The PDK used here is IHP SG13G2 with a modified .lib file: the timing, capacitance and power values were changed, while the .lef, .gds and wire RC files are unchanged. All results below are for the modified .lib, and differ from what the original PDK gives.

### src/rtl/t_toggle_counter.sv
// rtl/t_toggle_counter.sv - modulo-MOD up/down counter built from T-type toggle stages
//
// Purpose:
//   Synchronous modulo-MOD up/down counter. Each cycle it forms the toggle
//   vector T_VEC = Q ^ next_Q and applies it to the state register
//   (Q <= Q ^ T_VEC). T_VEC is exported so downstream toggle stages can be
//   driven from it. TC cascades into the EN of the next counter.
//
// Optional feature:
//   T_TOGGLE_COUNTER_SATURATE_EN - when defined, the counter holds at MOD-1
//   when counting up and at 0 when counting down, instead of wrapping. TC
//   still pulses for every attempted step at the limit. Ports are identical.
//
// Ports:
//   CLK     in   rising-edge clock
//   RST_N   in   asynchronous active-low reset (Q -> 0)
//   EN      in   count enable, one step per cycle
//   UP      in   direction, 1 = increment, 0 = decrement
//   LOAD    in   synchronous parallel load, priority over EN
//   D       in   load value, clamped to MOD-1
//   Q       out  current count (registered)
//   Q_Prime out  ~Q
//   T_VEC   out  toggle vector for the coming edge (combinational)
//   TC      out  terminal count (combinational)

module t_toggle_counter #(
  parameter int WIDTH = 4,
  parameter int MOD   = 10
) (
  input  logic             CLK,
  input  logic             RST_N,
  input  logic             EN,
  input  logic             UP,
  input  logic             LOAD,
  input  logic [WIDTH-1:0] D,
  output logic [WIDTH-1:0] Q,
  output logic [WIDTH-1:0] Q_Prime,
  output logic [WIDTH-1:0] T_VEC,
  output logic             TC
);

  // Terminal value held one bit wider so MOD == 2**WIDTH still compares
  // correctly against D and Q.
  localparam logic [WIDTH:0] MAX = MOD[WIDTH:0] - 1'b1;

  logic [WIDTH:0]   q_ext;
  logic [WIDTH:0]   d_ext;
  logic [WIDTH-1:0] next_q;
  logic             at_top;
  logic             at_bottom;

  assign q_ext     = {1'b0, Q};
  assign d_ext     = {1'b0, D};
  // Up-count treats any illegal value (>= MOD) as terminal so it recovers to 0.
  assign at_top    = (q_ext >= MAX);
  assign at_bottom = (Q == '0);

  always_comb begin
    next_q = Q;
    if (LOAD) begin
      next_q = (d_ext <= MAX) ? D : MAX[WIDTH-1:0];
    end else if (EN) begin
      if (UP) begin
        if (at_top) begin
`ifdef T_TOGGLE_COUNTER_SATURATE_EN
          next_q = Q;
`else
          next_q = '0;
`endif
        end else begin
          next_q = Q + 1'b1;
        end
      end else begin
        if (at_bottom) begin
`ifdef T_TOGGLE_COUNTER_SATURATE_EN
          next_q = Q;
`else
          next_q = MAX[WIDTH-1:0];
`endif
        end else begin
          next_q = Q - 1'b1;
        end
      end
    end
  end

  assign T_VEC   = Q ^ next_q;
  assign Q_Prime = ~Q;
  // TC flags exactly MOD-1 (not illegal values) so cascades see one pulse per wrap.
  assign TC      = EN & ~LOAD & (UP ? (q_ext == MAX) : at_bottom);

  always_ff @(posedge CLK or negedge RST_N) begin
    if (!RST_N) begin
      Q <= '0;
    end else begin
      Q <= Q ^ T_VEC;
    end
  end

endmodule

### config.mk
export PLATFORM = ihp-sg13g2
export DESIGN_NAME = t_toggle_counter
export DESIGN_NICKNAME = d
export VERILOG_FILES = /design/src/rtl/t_toggle_counter.sv
export SDC_FILE = /design/constraint.sdc
export NUM_CORES = 1
export LEC_CHECK = 0
export BUFFER_PORTS_ARGS = -buffer_cell sg13g2_buf_2
export CAP_MARGIN = 0
export CORE_AREA = 25 25 88 91
export CTS_BUF_LIST = sg13g2_buf_8
export CTS_CLUSTER_SIZE = 6
export DETAILED_ROUTE_END_ITERATION = 10
export DIE_AREA = 0 0 113 116
export LIB_FILES = /design/modified/sg13g2_stdcell_typ_1p20V_25C.lib
export SLEW_MARGIN = 30
export SYNTH_ARGS = -nofsm -noshare
export SYNTH_HDL_FRONTEND = slang
export SYNTH_SLANG_ARGS = --single-unit
### constraint.sdc
create_clock -name CLK -period 0.9 [get_ports CLK]
set_input_delay 0.09 -clock CLK [delete_from_list [all_inputs] [get_ports CLK]]
set_output_delay 0.09 -clock CLK [all_outputs]
set_load 0.005 [all_outputs]
### ihp-sg13g2_excerpts/config.mk
# Some lines of ihp-sg13g2/config.mk
# The design's config.mk overrides what is set with ?=.
export DONT_USE_CELLS += \
sg13g2_lgcp_1 \
sg13g2_sighold \
sg13g2_slgcp_1 \
sg13g2_dfrbp_2
export CORE_MARGIN ?= 17.5
export PLACE_DENSITY ?= 0.65
export MIN_ROUTING_LAYER    ?= Metal2
export MAX_ROUTING_LAYER    ?= Metal5
### ihp-sg13g2_excerpts/tech.lef
# Some lines of ihp-sg13g2/lef/sg13g2_tech.lef
LAYER Metal1
  TYPE ROUTING ;
  DIRECTION HORIZONTAL ;
  PITCH 0.42 ;
  WIDTH 0.16 ;
END Metal1
LAYER Metal2
  TYPE ROUTING ;
  DIRECTION VERTICAL ;
  PITCH 0.48 ;
  WIDTH 0.20 ;
END Metal2
LAYER Metal3
  TYPE ROUTING ;
  DIRECTION HORIZONTAL ;
  PITCH 0.42 ;
  WIDTH 0.20 ;
END Metal3
LAYER Metal4
  TYPE ROUTING ;
  DIRECTION VERTICAL ;
  PITCH 0.48 ;
  WIDTH 0.20 ;
END Metal4
LAYER Metal5
  TYPE ROUTING ;
  DIRECTION HORIZONTAL ;
  PITCH 0.42 ;
  WIDTH 0.20 ;
END Metal5
# Some lines of ihp-sg13g2/lef/sg13g2_stdcell.lef
SITE CoreSite
  CLASS CORE ;
  SIZE 0.48 BY 3.78 ;
END CoreSite
### ihp-sg13g2_excerpts/setRC.tcl
# Some lines of ihp-sg13g2/setRC.tcl
# kohm/um and pF/um, for estimates until the routed wires are extracted.
set_layer_rc -layer Metal2 -resistance 2.53519E-03 -capacitance 1.69121E-04
set_layer_rc -layer Metal3 -resistance 1.54329E-03 -capacitance 1.82832E-04
set_layer_rc -layer Metal4 -resistance 6.31424E-04 -capacitance 1.66454E-04
set_layer_rc -layer Metal5 -resistance 6.84051E-04 -capacitance 8.57431E-05
set_wire_rc -signal -resistance 2.07259E-03 -capacitance 1.73072E-04
set_wire_rc -clock -resistance 2.48603E-03 -capacitance 1.44812E-04
### ihp-sg13g2_excerpts/modified/cells.lib
/* modified .lib (not the original values) */
/* An excerpt, not the whole library; the values are the modified ones that the flow read. Cells:
   for some kinds of gate, the type with the most instances after synthesis (run 1). It also covers
   part of the worst setup path after synthesis (run 1). Some of that path's arcs have their delay
   table, with only the index points near the path's slews and loads. Where several tables fit an
   arc's edges, the slowest sets its delay; tables that set no delay on this path are left out. The
   other tables are samples, cut to their first index points. Everything else is left out. */
/* /design/modified/sg13g2_stdcell_typ_1p20V_25C.lib (modified) */
library (sg13g2_stdcell_typ_1p20V_25C) {
  delay_model : table_lookup;
  capacitive_load_unit (1,pf);
  leakage_power_unit : "1pW";
  time_unit : "1ns";
  voltage_unit : "1V";
  nom_voltage : 1.2;
  power_lut_template (POWER_7x7ds1) {
    variable_1 : input_transition_time;
    variable_2 : total_output_net_capacitance;
  }
  lu_table_template (TIMING_DELAY_7x7ds1) {
    variable_1 : input_net_transition;
    variable_2 : total_output_net_capacitance;
  }
  power_lut_template (passive_POWER_7x1ds1) {
    variable_1 : input_transition_time;
  }
  cell (sg13g2_a21oi_1) {
    area : 9.072;
    cell_leakage_power : 70.9757;
    pin (Y) {
      direction : "output";
      function : "!((A1*A2)+B1)";
      max_capacitance : 0.3;
      internal_power () {
        related_pin : "B1";
        rise_power (POWER_7x7ds1) {
          index_1 ("0.0186, 0.0966, 0.174");
          index_2 ("0.001, 0.0234, 0.039");
          values ( \
            "0.0015213, 0.00182483, 0.00179683", \
            "0.00148097, 0.00165601, 0.00168859", \
            "0.00158544, 0.00160408, 0.00164444" \
          );
        }
      }
    }
    pin (A1) {
      direction : "input";
      capacitance : 0.00373726;
      rise_capacitance : 0.00370254;
      fall_capacitance : 0.00377198;
    }
    pin (A2) {
      direction : "input";
      capacitance : 0.00378137;
      rise_capacitance : 0.00383882;
      fall_capacitance : 0.00372392;
    }
    pin (B1) {
      direction : "input";
      capacitance : 0.00356908;
      rise_capacitance : 0.00365651;
      fall_capacitance : 0.00348166;
    }
  }
  cell (sg13g2_a221oi_1) {
    area : 14.5152;
    pin (Y) {
      direction : "output";
      function : "!((A1*A2)+(B1*B2)+C1)";
      max_capacitance : 0.3;
      timing () {
        related_pin : "B1";
        timing_sense : negative_unate;
        timing_type : combinational;
        when : "(A1 * !A2 * B2 * !C1)";
        cell_rise (TIMING_DELAY_7x7ds1) {
          index_1 ("0.0186, 0.0966");
          index_2 ("0.001, 0.0234");
          values ( \
            "0.0534439, 0.16589", \
            "0.0683788, 0.182532" \
          );
        }
      }
    }
    pin (A1) {
      direction : "input";
      capacitance : 0.00367852;
      rise_capacitance : 0.00364715;
      fall_capacitance : 0.00370989;
    }
    pin (A2) {
      direction : "input";
      capacitance : 0.00372306;
      rise_capacitance : 0.00378294;
      fall_capacitance : 0.0036632;
    }
    pin (B1) {
      direction : "input";
      capacitance : 0.00362642;
      rise_capacitance : 0.0036161;
      fall_capacitance : 0.00363673;
    }
    pin (B2) {
      direction : "input";
      capacitance : 0.00374553;
      rise_capacitance : 0.00382571;
      fall_capacitance : 0.00366537;
    }
    pin (C1) {
      direction : "input";
      capacitance : 0.00354132;
      rise_capacitance : 0.00363738;
      fall_capacitance : 0.00344525;
    }
  }
  cell (sg13g2_and3_1) {
    area : 12.7008;
    cell_leakage_power : 108.53;
    pin (X) {
      direction : "output";
      function : "(A*B*C)";
      max_capacitance : 0.3;
      timing () {
        related_pin : "A";
        timing_sense : positive_unate;
        timing_type : combinational;
        cell_rise (TIMING_DELAY_7x7ds1) {
          index_1 ("0.0186, 0.0966");
          index_2 ("0.001, 0.0234");
          values ( \
            "0.0710213, 0.130751", \
            "0.096143, 0.156276" \
          );
        }
      }
    }
    pin (A) {
      direction : "input";
      capacitance : 0.00301751;
      rise_capacitance : 0.00300903;
      fall_capacitance : 0.00302597;
    }
    pin (B) {
      direction : "input";
      capacitance : 0.00299215;
      rise_capacitance : 0.00304227;
      fall_capacitance : 0.00294203;
    }
    pin (C) {
      direction : "input";
      capacitance : 0.00300175;
      rise_capacitance : 0.00306617;
      fall_capacitance : 0.00293734;
    }
  }
  cell (sg13g2_buf_4) {
    area : 14.5152;
    cell_leakage_power : 212.533;
    pin (X) {
      direction : "output";
      function : "A";
      max_capacitance : 1.2;
    }
    pin (A) {
      direction : "input";
      capacitance : 0.00529407;
      rise_capacitance : 0.00551866;
      fall_capacitance : 0.00506951;
    }
  }
  cell (sg13g2_buf_8) {
    area : 23.5872;
    pin (X) {
      direction : "output";
      function : "A";
      max_capacitance : 2.4;
      timing () {
        related_pin : "A";
        timing_sense : positive_unate;
        timing_type : combinational;
        cell_rise (TIMING_DELAY_7x7ds1) {
          index_1 ("0.0186, 0.0966");
          index_2 ("0.001, 0.1872");
          values ( \
            "0.0402267, 0.0926719", \
            "0.0674485, 0.12074" \
          );
        }
      }
    }
    pin (A) {
      direction : "input";
      capacitance : 0.0122491;
      rise_capacitance : 0.0124537;
      fall_capacitance : 0.0120445;
    }
  }
  cell (sg13g2_dfrbpq_1) {
    area : 48.9888;
    cell_leakage_power : 260.363;
    pin (Q) {
      direction : "output";
      function : "IQ";
      max_capacitance : 0.3;
      timing () {
        related_pin : "CLK";
        timing_sense : non_unate;
        timing_type : rising_edge;
        cell_rise (TIMING_DELAY_7x7ds1) {
          index_1 ("0.0186, 0.0966");
          index_2 ("0.001, 0.0234, 0.039");
          values ( \
            "0.126613, 0.17946, 0.214546", \
            "0.157045, 0.210359, 0.245539" \
          );
        }
      }
    }
    pin (CLK) {
      direction : "input";
      capacitance : 0.00321283;
      rise_capacitance : 0.00344445;
      fall_capacitance : 0.00294261;
      internal_power () {
        rise_power (passive_POWER_7x1ds1) {
          index_1 ("0.0186, 0.0966, 0.174");
          values ( \
            "0.00706995, 0.00682272, 0.00683962" \
          );
        }
      }
    }
    pin (D) {
      direction : "input";
      capacitance : 0.00164676;
      rise_capacitance : 0.00163505;
      fall_capacitance : 0.00165848;
    }
    pin (RESET_B) {
      direction : "input";
      capacitance : 0.00590053;
      rise_capacitance : 0.00591204;
      fall_capacitance : 0.00589092;
    }
    ff (IQ,IQN) {
      clear : "RESET_B'";
      clocked_on : "CLK";
      next_state : "D";
    }
  }
  cell (sg13g2_inv_1) {
    area : 5.4432;
    cell_leakage_power : 39.692;
    pin (Y) {
      direction : "output";
      function : "!(A)";
      max_capacitance : 0.3;
      timing () {
        related_pin : "A";
        timing_sense : negative_unate;
        timing_type : combinational;
        cell_rise (TIMING_DELAY_7x7ds1) {
          index_1 ("0.0186, 0.0966, 0.174");
          index_2 ("0.001, 0.0234");
          values ( \
            "0.0162461, 0.0670686", \
            "0.0314684, 0.100629", \
            "0.0390728, 0.127214" \
          );
        }
      }
    }
    pin (A) {
      direction : "input";
      capacitance : 0.00367034;
      rise_capacitance : 0.00373658;
      fall_capacitance : 0.00360411;
    }
  }
  cell (sg13g2_mux2_1) {
    area : 18.144;
    cell_leakage_power : 211.852;
    pin (X) {
      direction : "output";
      function : "(!S*A0)+(S*A1)";
      max_capacitance : 0.3;
      timing () {
        related_pin : "S";
        timing_sense : negative_unate;
        timing_type : combinational;
        when : "(A0 * !A1)";
        cell_fall (TIMING_DELAY_7x7ds1) {
          index_1 ("0.0186, 0.0966");
          index_2 ("0.001, 0.0234");
          values ( \
            "0.0900946, 0.133045", \
            "0.111795, 0.154698" \
          );
        }
      }
    }
    pin (A0) {
      direction : "input";
      capacitance : 0.00411521;
      rise_capacitance : 0.00417805;
      fall_capacitance : 0.00405236;
    }
    pin (A1) {
      direction : "input";
      capacitance : 0.00426922;
      rise_capacitance : 0.00433181;
      fall_capacitance : 0.00420663;
    }
    pin (S) {
      direction : "input";
      capacitance : 0.00747446;
      rise_capacitance : 0.00754295;
      fall_capacitance : 0.00740596;
    }
  }
  cell (sg13g2_nand2_1) {
    area : 7.2576;
    cell_leakage_power : 47.9349;
    pin (Y) {
      direction : "output";
      function : "!(A*B)";
      max_capacitance : 0.3;
      timing () {
        related_pin : "A";
        timing_sense : negative_unate;
        timing_type : combinational;
        cell_rise (TIMING_DELAY_7x7ds1) {
          index_1 ("0.0186, 0.0966");
          index_2 ("0.001, 0.0234, 0.039");
          values ( \
            "0.0143123, 0.054722, 0.0819605", \
            "0.0275345, 0.0815932, 0.109803" \
          );
        }
      }
    }
    pin (A) {
      direction : "input";
      capacitance : 0.00294365;
      rise_capacitance : 0.00298619;
      fall_capacitance : 0.0029011;
    }
    pin (B) {
      direction : "input";
      capacitance : 0.00303768;
      rise_capacitance : 0.00315795;
      fall_capacitance : 0.0029174;
    }
  }
  cell (sg13g2_nor3_1) {
    area : 9.072;
    cell_leakage_power : 53.2471;
    pin (Y) {
      direction : "output";
      function : "!(A+B+C)";
      max_capacitance : 0.3;
      timing () {
        related_pin : "A";
        timing_sense : negative_unate;
        timing_type : combinational;
        cell_rise (TIMING_DELAY_7x7ds1) {
          index_1 ("0.0186, 0.0966");
          index_2 ("0.001, 0.0234");
          values ( \
            "0.0514336, 0.184653", \
            "0.0685678, 0.202999" \
          );
        }
      }
    }
    pin (A) {
      direction : "input";
      capacitance : 0.00322175;
      rise_capacitance : 0.00317804;
      fall_capacitance : 0.00326545;
    }
    pin (B) {
      direction : "input";
      capacitance : 0.00323382;
      rise_capacitance : 0.00322354;
      fall_capacitance : 0.00324411;
    }
    pin (C) {
      direction : "input";
      capacitance : 0.00310167;
      rise_capacitance : 0.00318451;
      fall_capacitance : 0.00301883;
    }
  }
  cell (sg13g2_o21ai_1) {
    area : 9.072;
    cell_leakage_power : 96.2464;
    pin (Y) {
      direction : "output";
      function : "!((A1+A2)*B1)";
      max_capacitance : 0.3;
      timing () {
        related_pin : "A2";
        timing_sense : negative_unate;
        timing_type : combinational;
        cell_fall (TIMING_DELAY_7x7ds1) {
          index_1 ("0.0186, 0.0966");
          index_2 ("0.001, 0.0234");
          values ( \
            "0.0357834, 0.121642", \
            "0.0569347, 0.153554" \
          );
        }
      }
      internal_power () {
        related_pin : "B1";
        rise_power (POWER_7x7ds1) {
          index_1 ("0.0186, 0.0966, 0.174");
          index_2 ("0.001, 0.0234");
          values ( \
            "0.00172614, 0.00224959", \
            "0.00156982, 0.00200902", \
            "0.00172095, 0.00186158" \
          );
        }
      }
    }
    pin (A1) {
      direction : "input";
      capacitance : 0.00360756;
      rise_capacitance : 0.00370667;
      fall_capacitance : 0.00350844;
    }
    pin (A2) {
      direction : "input";
      capacitance : 0.00357444;
      rise_capacitance : 0.00377447;
      fall_capacitance : 0.00337442;
    }
    pin (B1) {
      direction : "input";
      capacitance : 0.0034343;
      rise_capacitance : 0.00353059;
      fall_capacitance : 0.00333801;
    }
  }
  cell (sg13g2_or2_1) {
    area : 9.072;
    cell_leakage_power : 60.8944;
    pin (X) {
      direction : "output";
      function : "(A+B)";
      max_capacitance : 0.3;
      timing () {
        related_pin : "B";
        timing_sense : positive_unate;
        timing_type : combinational;
        cell_rise (TIMING_DELAY_7x7ds1) {
          index_1 ("0.0186, 0.0966, 0.174");
          index_2 ("0.001, 0.0234, 0.039");
          values ( \
            "0.0349678, 0.0789367, 0.107964", \
            "0.0578643, 0.1023, 0.131427", \
            "0.0722213, 0.117222, 0.14624" \
          );
        }
      }
    }
    pin (A) {
      direction : "input";
      capacitance : 0.00259219;
      rise_capacitance : 0.00258227;
      fall_capacitance : 0.0026021;
    }
    pin (B) {
      direction : "input";
      capacitance : 0.00241198;
      rise_capacitance : 0.00246641;
      fall_capacitance : 0.00235753;
    }
  }
  cell (sg13g2_xnor2_1) {
    area : 14.5152;
    cell_leakage_power : 109.07;
    pin (Y) {
      direction : "output";
      function : "!(A^B)";
      max_capacitance : 0.3;
      timing () {
        related_pin : "A";
        timing_sense : non_unate;
        timing_type : combinational;
        cell_rise (TIMING_DELAY_7x7ds1) {
          index_1 ("0.0186, 0.0966, 0.174");
          index_2 ("0.001, 0.0234");
          values ( \
            "0.0391652, 0.134219", \
            "0.0589952, 0.15738", \
            "0.071314, 0.177384" \
          );
        }
      }
    }
    pin (A) {
      direction : "input";
      capacitance : 0.00764563;
      rise_capacitance : 0.00769077;
      fall_capacitance : 0.0076005;
    }
    pin (B) {
      direction : "input";
      capacitance : 0.0069201;
      rise_capacitance : 0.00694907;
      fall_capacitance : 0.00689113;
    }
  }
}
# results with the modified .lib
# After elaboration in Yosys (flattened, before gate mapping)
# Cells that the tools add are included.
[word_totals]
ff_bits = 4
in_bits = 9
output_inout_bits = 13
word_cells = 20
[classes]
n_addsub = 2
n_lt_le_gt_ge = 2
eq_ne = 1
n_mux = 7
bitwise_logic = 6
n_reduce_logical = 1
[op_table]
columns = ["op", "n"]
rows = [
  ["4-bit 2-to-1 mux", 6],
  ["4-bit XOR", 2],
  ["4-bit by 1-bit adder with 4-bit output, second input constant", 1],
  ["4-bit == test, second input constant", 1],
  ["4-bit >= comparator, second input constant", 1],
  ["4-bit <= comparator, second input constant", 1],
  ["4-bit zero test", 1],
  ["4-bit NOT", 1],
  ["4-bit by 1-bit subtractor with 4-bit output, second input constant", 1],
  ["1-bit bitwise AND", 2],
  ["1-bit 2-to-1 mux", 1],
  ["1-bit NOT", 1],
]

# Longest topological paths before layout
# Gate-level depths: netlist (run 1).
[logic_depth]
ltp_word = 7
ltp_mapped = 6
mapped_depth_nobuf = 5

# Least setup slack after synthesis (run 1)
# Ideal clock, no wire load.
[synth_timing]
kind = "reg-to-output"
from = "reg Q[2]"
to = "out T_VEC[2]"
t_arrival_ns = 0.605
t_required_ns = 0.810
slack_ns = 0.205
stages_incl_launch_ff = 7
path_buffers = 1
cell_sequence = "dfrbpq_1 > buf_8 > or2_1 > o21ai_1 > a221oi_1 > mux2_1 > a21o_1"
[synth_via]
elab_chain_cells = 6
elab_cells_between_ends = 10
classes_between = "2 x add/sub; 1 x order compare; 5 x mux; 1 x bitwise; 1 x reduce/logical"
[synth_lines]
columns = ["item", "line_no", "source"]
rows = [
  ["start, declared", "36", "output logic [WIDTH-1:0] Q,"],
  ["start signal, assigned", "96", "Q <= Q ^ T_VEC;"],
  ["4-bit by 1-bit subtractor with 4-bit output, or another cell as far along", "81", "next_q = Q - 1'b1;"],
  ["4-bit 2-to-1 mux, on equally long branches", "74, 64", ""],
  ["4-bit 2-to-1 mux", "63", "if (UP) begin"],
  ["4-bit 2-to-1 mux", "62", "end else if (EN) begin"],
  ["4-bit 2-to-1 mux", "60", "if (LOAD) begin"],
  ["4-bit XOR (*)", "87", "assign T_VEC = Q ^ next_q;"],
  ["end, declared", "38", "output logic [WIDTH-1:0] T_VEC,"],
]
# Every way passes the cells marked *; elsewhere a longest branch is shown, timed or not.

# Final worst setup path (run 1)
[layout_timing]
from = "reg Q[3]"
to = "out T_VEC[2]"
[layout_via]
elab_chain_cells = 6
elab_cells_between_ends = 8
classes_between = "1 x order compare; 5 x mux; 1 x bitwise; 1 x reduce/logical"
[layout_lines]
columns = ["item", "line_no"]
rows = [
  ["4-bit >= comparator / 4-bit zero test (equally long branches)", "55, 56"],
  ["4-bit 2-to-1 mux, on equally long branches", "64, 74"],
  ["4-bit 2-to-1 mux (*)", "63"],
  ["4-bit 2-to-1 mux (*)", "62"],
  ["4-bit 2-to-1 mux (*)", "60"],
  ["4-bit XOR (*)", "87"],
]
# Marked as above.

# Use of the excerpt's cells after synthesis (run 1)
[synth_cells_by_type]
columns = ["lib_cell", "n", "total_area_um2"]
rows = [
  ["o21ai_1", 12, 108.9],
  ["a21oi_1", 8, 72.6],
  ["inv_1", 8, 43.5],
  ["nand2_1", 7, 50.8],
  ["nor3_1", 5, 45.4],
  ["dfrbpq_1", 4, 196.0],
  ["mux2_1", 4, 72.6],
  ["buf_4", 4, 58.1],
  ["a221oi_1", 2, 29.0],
  ["xnor2_1", 2, 29.0],
  ["or2_1", 2, 18.1],
  ["buf_8", 1, 23.6],
  ["and3_1", 1, 12.7],
  ["types not in the excerpt (12)", 29, 295.6],
  ["total", 89, 1055.9],
]

# Cell delays on the worst setup path before layout (run 1)
# Ideal clock, no wire load.
[synth_launch]
kind = "reg-to-output"
launch_clock_arrival_ns = 0.0000
[synth_arcs]
columns = ["lib_cell", "pins", "edges", "input_transition_ns", "load_pF", "cell_delay_ns", "out_arrival_ns"]
rows = [
  ["dfrbpq_1", "CLK -> Q", "rise -> rise", 0.0000, 0.0236, 0.1725, 0.1725],
  ["buf_8", "A -> X", "rise -> rise", 0.0842, 0.0360, 0.0731, 0.2456],
  ["or2_1", "B -> X", "rise -> rise", 0.0245, 0.0070, 0.0484, 0.2940],
  ["o21ai_1", "A2 -> Y", "rise -> fall", 0.0273, 0.0036, 0.0484, 0.3424],
  ["a221oi_1", "B1 -> Y", "fall -> rise", 0.0380, 0.0075, 0.0901, 0.4326],
  ["mux2_1", "S -> X", "rise -> fall", 0.0919, 0.0032, 0.1147, 0.5472],
  ["a21o_1", "B1 -> X", "fall -> fall", 0.0232, 0.0050, 0.0580, 0.6052],
]
[synth_capture]
t_arrival_ns = 0.6052
t_required_ns = 0.8100
slack_ns = 0.2048

# results with the modified .lib
==> impl_metrics.toml, run 1 <==
[pwr]
power.leakage_nw = 139
power_density_nw_per_um2 = 603
peakVddDrop_v = 0.00454

[synthesis]
syn_inst = 89
synth_compound_area_share_pct = 29.0
ys_seq_area_share_pct = 18.6
synth_comb_area_leader = "simple AND/OR/NAND/NOR gates"
synthMuxAreaShare_pct = 6.87
yosys.area_share.xor_xnor_pct = 2.75
synth.distinct_cells = 25
ys.flop_type = "dfrbpq_1"
synth_area_per_cell_um2 = 11.9
synthSimpleGateAreaFrac_pct = 30.1
yosys_warnings = 1
synthesis.nets = 98
synth_seq_cells = 4
syn_area_um2 = 1060

[floorplan]
die-area_um2 = 13100
start_util_pct = 26.3
rows = 17
fp.dieW_um = 113
io_pins = 22
core_area_um2 = 4010
die_y_um = 116
taps = 0

[timing]
maxSlewViolCount = 0
rsz0062_at_grt = "no"
period_minus_slack_ps = 837
timing.fmax_ghz = 1.19
tns_ps = 0
hold_ws_ps = 154
slew_headroom_pct = 93.9
drv_fanout = 0
final-setup-viol-count = 0
fin_skew_ps = 0.145
finalHoldViolations = 0
fin_crit_sh_pct = 93.0
worst_slew_pin_slew_ps = 152

[clock_tree]
clockBufferDepth = 2
cts_sinks = 4
h-tree-depth = 1
cts_tree = "done"
clkTransAtPathRegs_ps = 10
cts_buffers = 3
clk_root_buffer_cell = "buf_8"
clock_latency_ps = 90

[global_routing]
grt_pass1_vias = 689
antenna_found_initial = 0
grt_overflow_total = 0
grt_pass1_wl_um = 4450
grt_max_degree = 9
track_usage_pct = 3.09

[layout]
final_cell_mix = "buf_2, o21ai_1, inv_1, a21oi_1"
layout_commonest_cell = "buf_2"
largest_reg_flops = 4
fillers = 285
final_util_pct = 32.8
area_delta_synth_final_pct = 24.4
largest_register = "Q"
drive_above_1_share_pct = 27.4
reg.largest.list = "Q x4"
n_antenna_cell = 0
finalNetCount = 128

[route]
wl_metal4_um = 121
first_pass_iters = 4
vias_per_cell = 6.26
ant_nets = 0
drt_wl_total_um = 2920
routed.top_layer = "Metal4"
wl_metal3_um = 1320
drc = 0
avgRoutedWirePerCell_um = 24.9
vias = 732
drt_iter0_drc = 80
metal2_length_um = 1470

[setup_path]
crit_buf_inv = 2
cp-end-kind = "primary output"
slowest_delay_ps = 160
cpLargestDelayFamily = "compound AO/OA/AOI/OAI gates"
arrival_ps = 750
worstSetupPathType = "flip-flop to primary output"
cp_common_cell = "buf_2"
required_ps = 810
crit_path_start_kind = "flip-flop"
path_max_fanout = 7
rrSetupSlack_ps = 170
crit_slowest_cell = "dfrbpq_2"
path_cells = "buf_2 -> nand2b_1 -> o21ai_1 -> a221oi_1 -> mux2_1 -> a21o_1 -> buf_2"

[flow_run]
drv_cap = 0

[place]
dp_hpwl_um = 2460
io_buffer_count = 21
gp_congestion = 0.496

[outcome]
status = "completed"

[hold_path]
hold_class = "input port to flip-flop"
[kinds of logic (layout without fill, tap and decap cells)]
| family | count (synthesis) | in the layout |
|---|---|---|
| buffers and inverters | 14 | 42 |
| multiplexers | 4 | 4 |
| AND/OR/NAND/NOR | 35 | 35 |
| XOR/XNOR | 2 | 2 |
| AO/OA/AOI/OAI | 30 | 30 |
| flip-flops | 4 | 4 |
[stage by stage]
| step | cell area (um2) | setup slack, ps | instances | power [mW] |
|---|---|---|---|---|
| 3_3_place_gp | 1230 | 118 | 114 | 0.502 |
| 5_1_grt | 1310 | 11.0 | 117 | 0.848 |
| 3_5_place_dp | 1230 | 105 | 114 | 0.510 |
| 4_1_cts | 1300 | 20.1 | 117 | 0.789 |
| 2_1_floorplan | 1060 | 205 | 89 | 0.405 |
| 6_report | 1310 | 63.0 | 117 | 0.792 |
[report_power, final]
group | switching, mW | internal, mW
logic | 0.181 | 0.134
registers | 0.0282 | 0.173
clock network | 0.0774 | 0.198
total | 0.287 | 0.505
[synthesized netlist by cell type (3+ instances only)]
cell type	count	area, um2
nand2_1	7	50.8
buf_4	4	58.1
inv_1	8	43.5
mux2_1	4	72.6
a21o_1	5	63.5
nand2b_1	5	45.4
dfrbpq_1	4	196
a21oi_1	8	72.6
o21ai_1	12	109
a22oi_1	3	32.5
nor2_1	4	29.0
nor3_1	5	45.4
nor2b_1	3	27.2
[worst paths after layout]
kind | start | cells after the start | endpoint
max | Q[3]$_DFF_PN0_ | 7 | T_VEC[2]
max reg2reg | Q[3]$_DFF_PN0_ | 6 | Q[3]$_DFF_PN0_
min reg2reg | Q[2]$_DFF_PN0_ | 3 | Q[2]$_DFF_PN0_
min | D[3] | 3 | Q[3]$_DFF_PN0_
max in group asynchronous | RST_N | 1 | Q[1]$_DFF_PN0_
min in group asynchronous | RST_N | 1 | Q[0]$_DFF_PN0_
[tightest hold or removal path: stages]
cell and delay, ps:
buf_2 60, nand2_1 30, o21ai_1 40
[layout make-up]
class	count	area [um2]	share of cell area [%]
inverters	8	43.5	3.31
repair buffers	31	269	20.4
clock buffers	3	70.8	5.39
flip-flops and latches	4	201	15.3
multi-input cells	71	729	55.5
[repair_timing]
item	in CTS	in global routing
hold endpoints to repair	0	0
resized for setup	0	7
setup endpoints to repair	0	3
setup buffers	0	0
hold buffers	0	0
[metal layers]
metal   GRT usage (%)  vias to the layer above
Metal5              0                        -
Metal2           8.12                      329
Metal3           4.59                       31
Metal1              -                      372
Metal4              0                        0
No activity file was read; power rests on OpenSTA's default activity.
==> run 2, diff against run 1 <==
--- a/config.mk
+++ b/config.mk
@@ -13,6 +13,7 @@
 export DETAILED_ROUTE_END_ITERATION = 10
 export DIE_AREA = 0 0 113 116
 export LIB_FILES = /design/modified/sg13g2_stdcell_typ_1p20V_25C.lib
+export PLACE_DENSITY_LB_ADDON = 0.2
 export SLEW_MARGIN = 30
 export SYNTH_ARGS = -nofsm -noshare
 export SYNTH_HDL_FRONTEND = slang
# results with the modified .lib
==> impl_metrics.toml, run 2 (synthesized netlist as in run 1, its figures left out) <==
[route]
routed.top_layer = "Metal4"
drt_iter0_drc = 46
wl_metal3_um = 1280
wl_metal4_um = 32
vias = 675
metal2_length_um = 1490
avgRoutedWirePerCell_um = 23.4
ant_nets = 0
drt_wl_total_um = 2800
drc = 0
vias_per_cell = 5.63
first_pass_iters = 4

[hold_path]
hold_path_end = "Q[2]$_DFF_PN0_"
min_from = "D[2]"
hold_class = "input port to flip-flop"
hold_path_depth = 3

[place]
io_buffer_count = 21
place_ws_ps = 137
gp_congestion = 0.491
dp_hpwl_um = 2410
place_area_um2 = 1260

[timing]
slew_headroom_pct = 94.2
fin_skew_ps = 0.426
rsz0062_at_grt = "no"
tns_ps = 0
maxSlewViolCount = 0
period_minus_slack_ps = 835
hold_ws_ps = 154
drv_fanout = 0
layout_setup_ws_ps = 65.5
final-setup-viol-count = 0
fin_crit_sh_pct = 92.7
finalHoldViolations = 0
timing.fmax_ghz = 1.20
worst_slew_pin_slew_ps = 145

[layout]
largest_register = "Q"
final_util_pct = 33.2
final_cell_mix = "buf_2, o21ai_1, buf_1"
largest_reg_flops = 4
area_delta_synth_final_pct = 25.9
drive_above_1_share_pct = 25.0
layout_commonest_cell = "buf_2"
stdcell_area_um2 = 1330
finalNetCount = 131
n_antenna_cell = 0
reg.largest.list = "Q x4"

[setup_path]
cp-end-kind = "primary output"
worstSetupPathType = "flip-flop to primary output"
crit_start = "Q[2]$_DFF_PN0_"
r2r-end = "Q[3]$_DFF_PN0_"
arrival_ps = 740
required_ps = 810
r2r-start = "Q[3]$_DFF_PN0_"
rr_worst_depth = 6
crit_path_start_kind = "flip-flop"
path_max_fanout = 7
rrSetupSlack_ps = 190

[clock_tree]
clockBufferDepth = 2
cts_sinks = 4
cts_tree = "done"
h-tree-depth = 1
clk_root_buffer_cell = "buf_8"
clock_latency_ps = 80
clkTransAtPathRegs_ps = 10
cts_buffers = 3
ctsHoldBuffers = 0

[floorplan]
die_y_um = 116
fp.dieW_um = 113
start_util_pct = 26.3
core_area_um2 = 4010
taps = 0
die-area_um2 = 13100
io_pins = 22
rows = 17

[flow_run]
drv_cap = 0

[pwr]
power.leakage_nw = 136
power_density_nw_per_um2 = 589
peakVddDrop_v = 0.00711

[global_routing]
grt_pass1_wl_um = 4440
track_usage_pct = 2.96
grt_overflow_total = 0
grt_pass1_vias = 733
antenna_found_initial = 0
grt_max_degree = 9

[outcome]
status = "completed"
run 2: cell types whose count changed in the layout (fill, tap and decap cells not counted), sizes merged:
cell	previous run	this run
buf	34	37
run 2: where the power goes:
part,switching (mW),internal [mW]
clock,0.0729,0.198
combinational,0.178,0.134
sequential,0.0290,0.172
run 2: worst max path at each step:
stage	endpoint	slack (ps)
5_1_grt	T_VEC[2]	2
2_1_floorplan	T_VEC[2]	200
6_report	T_VEC[2]	70
4_1_cts	T_VEC[0]	40
3_3_place_gp	T_VEC[0]	110
3_5_place_dp	T_VEC[0]	140
run 2: worst max-delay path, cell delays in order, from the launching register on:
cell	delay, ps
dfrbpq_1	200
or2_1	80
o21ai_1	50
a221oi_1	100
mux2_1	120
a21o_1	60
buf_2	50
run 2: metrics by stage:
step	std cells	total power, mW
finish	120	0.784
global route	120	0.849
CTS	120	0.791
detailed placement	117	0.515
global placement	117	0.519
floorplan	89	0.405
run 2: layer usage:
metal | vias up | global-route usage [%]
Metal1 | 378 | -
Metal2 | 285 | 7.14
Metal3 | 12 | 4.90
Metal4 | 0 | 0
Metal5 | - | 0
run 2: final cells by class:
| type | count | area [um2] |
|---|---|---|
| timing repair buffer | 34 | 290 |
| sequential | 4 | 200 |
| clock buffer | 3 | 70.8 |
| inverter | 8 | 43.5 |
| multi-input combinational | 71 | 726 |
| fill | 297 | 2680 |
run 2: repair_timing:
action | 4_1_cts | 5_1_grt
resized for setup | 0 | 2
setup endpoints to repair | 0 | 3
setup buffers | 0 | 0
==> run 3, diff against run 2 <==
==> constraint.sdc (replaced) <==
create_clock -name CLK -period 0.95 [get_ports CLK]
set_input_delay 0.095 -clock CLK [delete_from_list [all_inputs] [get_ports CLK]]
set_output_delay 0.095 -clock CLK [all_outputs]
set_load 0.005 [all_outputs]
# results with the modified .lib
==> impl_metrics.toml, run 3 (synthesized netlist as in run 1, its figures left out) <==
[floorplan]
die-area_um2 = 13100
taps = 0
rows = 17
fp.dieW_um = 113
core_area_um2 = 4010
io_pins = 22
start_util_pct = 26.3
die_y_um = 116

[setup_path]
arrival_ps = 790
rr_worst_depth = 6
critPathCapture = "T_VEC[2]"
r2r-end = "Q[3]$_DFF_PN0_"
required_ps = 850
crit_path_start_kind = "flip-flop"
path_max_fanout = 5
crit_buf_inv = 2
rrSetupSlack_ps = 110
crit_slowest_cell = "dfrbpq_1"
crit_cells = 7
worstSetupPathType = "flip-flop to primary output"
cpLargestDelayFamily = "flip-flops"
r2r-start = "Q[3]$_DFF_PN0_"
cp-end-kind = "primary output"
crit_start = "Q[3]$_DFF_PN0_"
slowest_delay_ps = 190
path_cells = "buf_2 -> nand2b_1 -> nor2_1 -> a221oi_1 -> mux2_1 -> a21o_1 -> buf_2"
cp_common_cell = "buf_2"

[layout]
reg.largest.list = "Q x4"
largest_reg_flops = 4
final_cell_mix = "buf_2, o21ai_1, inv_1, a21oi_1"
largest_register = "Q"
layout_commonest_cell = "buf_2"
finalNetCount = 129
final_util_pct = 32.8
instances_no_fill = 118
drive_above_1_share_pct = 24.6
stdcell_area_um2 = 1310
n_antenna_cell = 0
area_delta_synth_final_pct = 24.4

[route]
avgRoutedWirePerCell_um = 25.9
ant_nets = 0
first_pass_iters = 4
drt_iter0_drc = 39
vias = 734
drc = 0
vias_per_cell = 6.22
drt_wl_total_um = 3060

[global_routing]
track_usage_pct = 3.27
grt_overflow_total = 0
grt_pass1_vias = 746
antenna_found_initial = 0
grt_pass1_wl_um = 4730
grt_max_degree = 9

[clock_tree]
clockBufferDepth = 2
clk_root_buffer_cell = "buf_8"
cts_sinks = 4
ctsHoldBuffers = 0
h-tree-depth = 1
clock_latency_ps = 90
clkTransAtPathRegs_ps = 10
cts_tree = "done"
cts_buffers = 3

[timing]
timing.fmax_ghz = 1.12
slew_headroom_pct = 93.8
tns_ps = 0
drv_fanout = 0
finalHoldViolations = 0
hold_ws_ps = 160
final-setup-viol-count = 0
worst_slew_pin_slew_ps = 156
fin_skew_ps = 0.458
fin_crit_sh_pct = 93.6
maxSlewViolCount = 0
period_minus_slack_ps = 889
layout_setup_ws_ps = 60.8
rsz0062_at_grt = "no"

[place]
dp_hpwl_um = 2520
gp_congestion = 0.500
place_ws_ps = 105
place_area_um2 = 1230
dp_cells = 114
io_buffer_count = 21

[pwr]
power_mw = 0.754
power_density_nw_per_um2 = 574
power.leakage_nw = 137
peakVddDrop_v = 0.00334

[outcome]
status = "completed"

[flow_run]
drv_cap = 0

[hold_path]
hold_class = "input port to flip-flop"
-- run 3: how the worst min path moves through the flow --
stage	start	end	slack, ps	cells past startpoint
floorplan	RST_N	Q[0]$_DFF_PN0_	170	0
global placement	RST_N	Q[0]$_DFF_PN0_	250	1
detailed placement	D[2]	Q[2]$_DFF_PN0_	250	3
CTS	RST_N	Q[0]$_DFF_PN0_	160	1
global route	RST_N	Q[1]$_DFF_PN0_	170	1
finish	D[2]	Q[2]$_DFF_PN0_	160	3
-- run 3: worst min-delay path: cells and delay by family --
| kind | cells | cell delay, ps |
|---|---|---|
| buf+inv | 1 | 40 |
| simple gates | 1 | 40 |
| compound gates | 1 | 30 |
-- run 3: cell type report --
type                    instances  area [um2]
multi-input cells              71         726
repair buffers                 32         278
flip-flops and latches          4         196
clock buffers                   3        70.8
inverters                       8        43.5
fillers                       291        2700
-- run 3: report_power, final --
group / internal [mW] / switching, mW / total (mW)
sequential: 0.161 / 0.0266 / 0.187
combinational: 0.127 / 0.175 / 0.302
clock: 0.187 / 0.0774 / 0.265
-- run 3: repair_timing --
action                     in CTS  in global routing
setup endpoints to repair       0                  2
resized for setup               0                  1
setup buffers                   0                  1
-- run 3: routing by layer --
layer | GRT usage [%] | vias to the layer above | routed length [um]
Metal1 | - | 375 | -
Metal2 | 7.91 | 349 | 1610
Metal3 | 5.40 | 10 | 1420
Metal4 | 0 | 0 | 31
Metal5 | 0 | - | 0
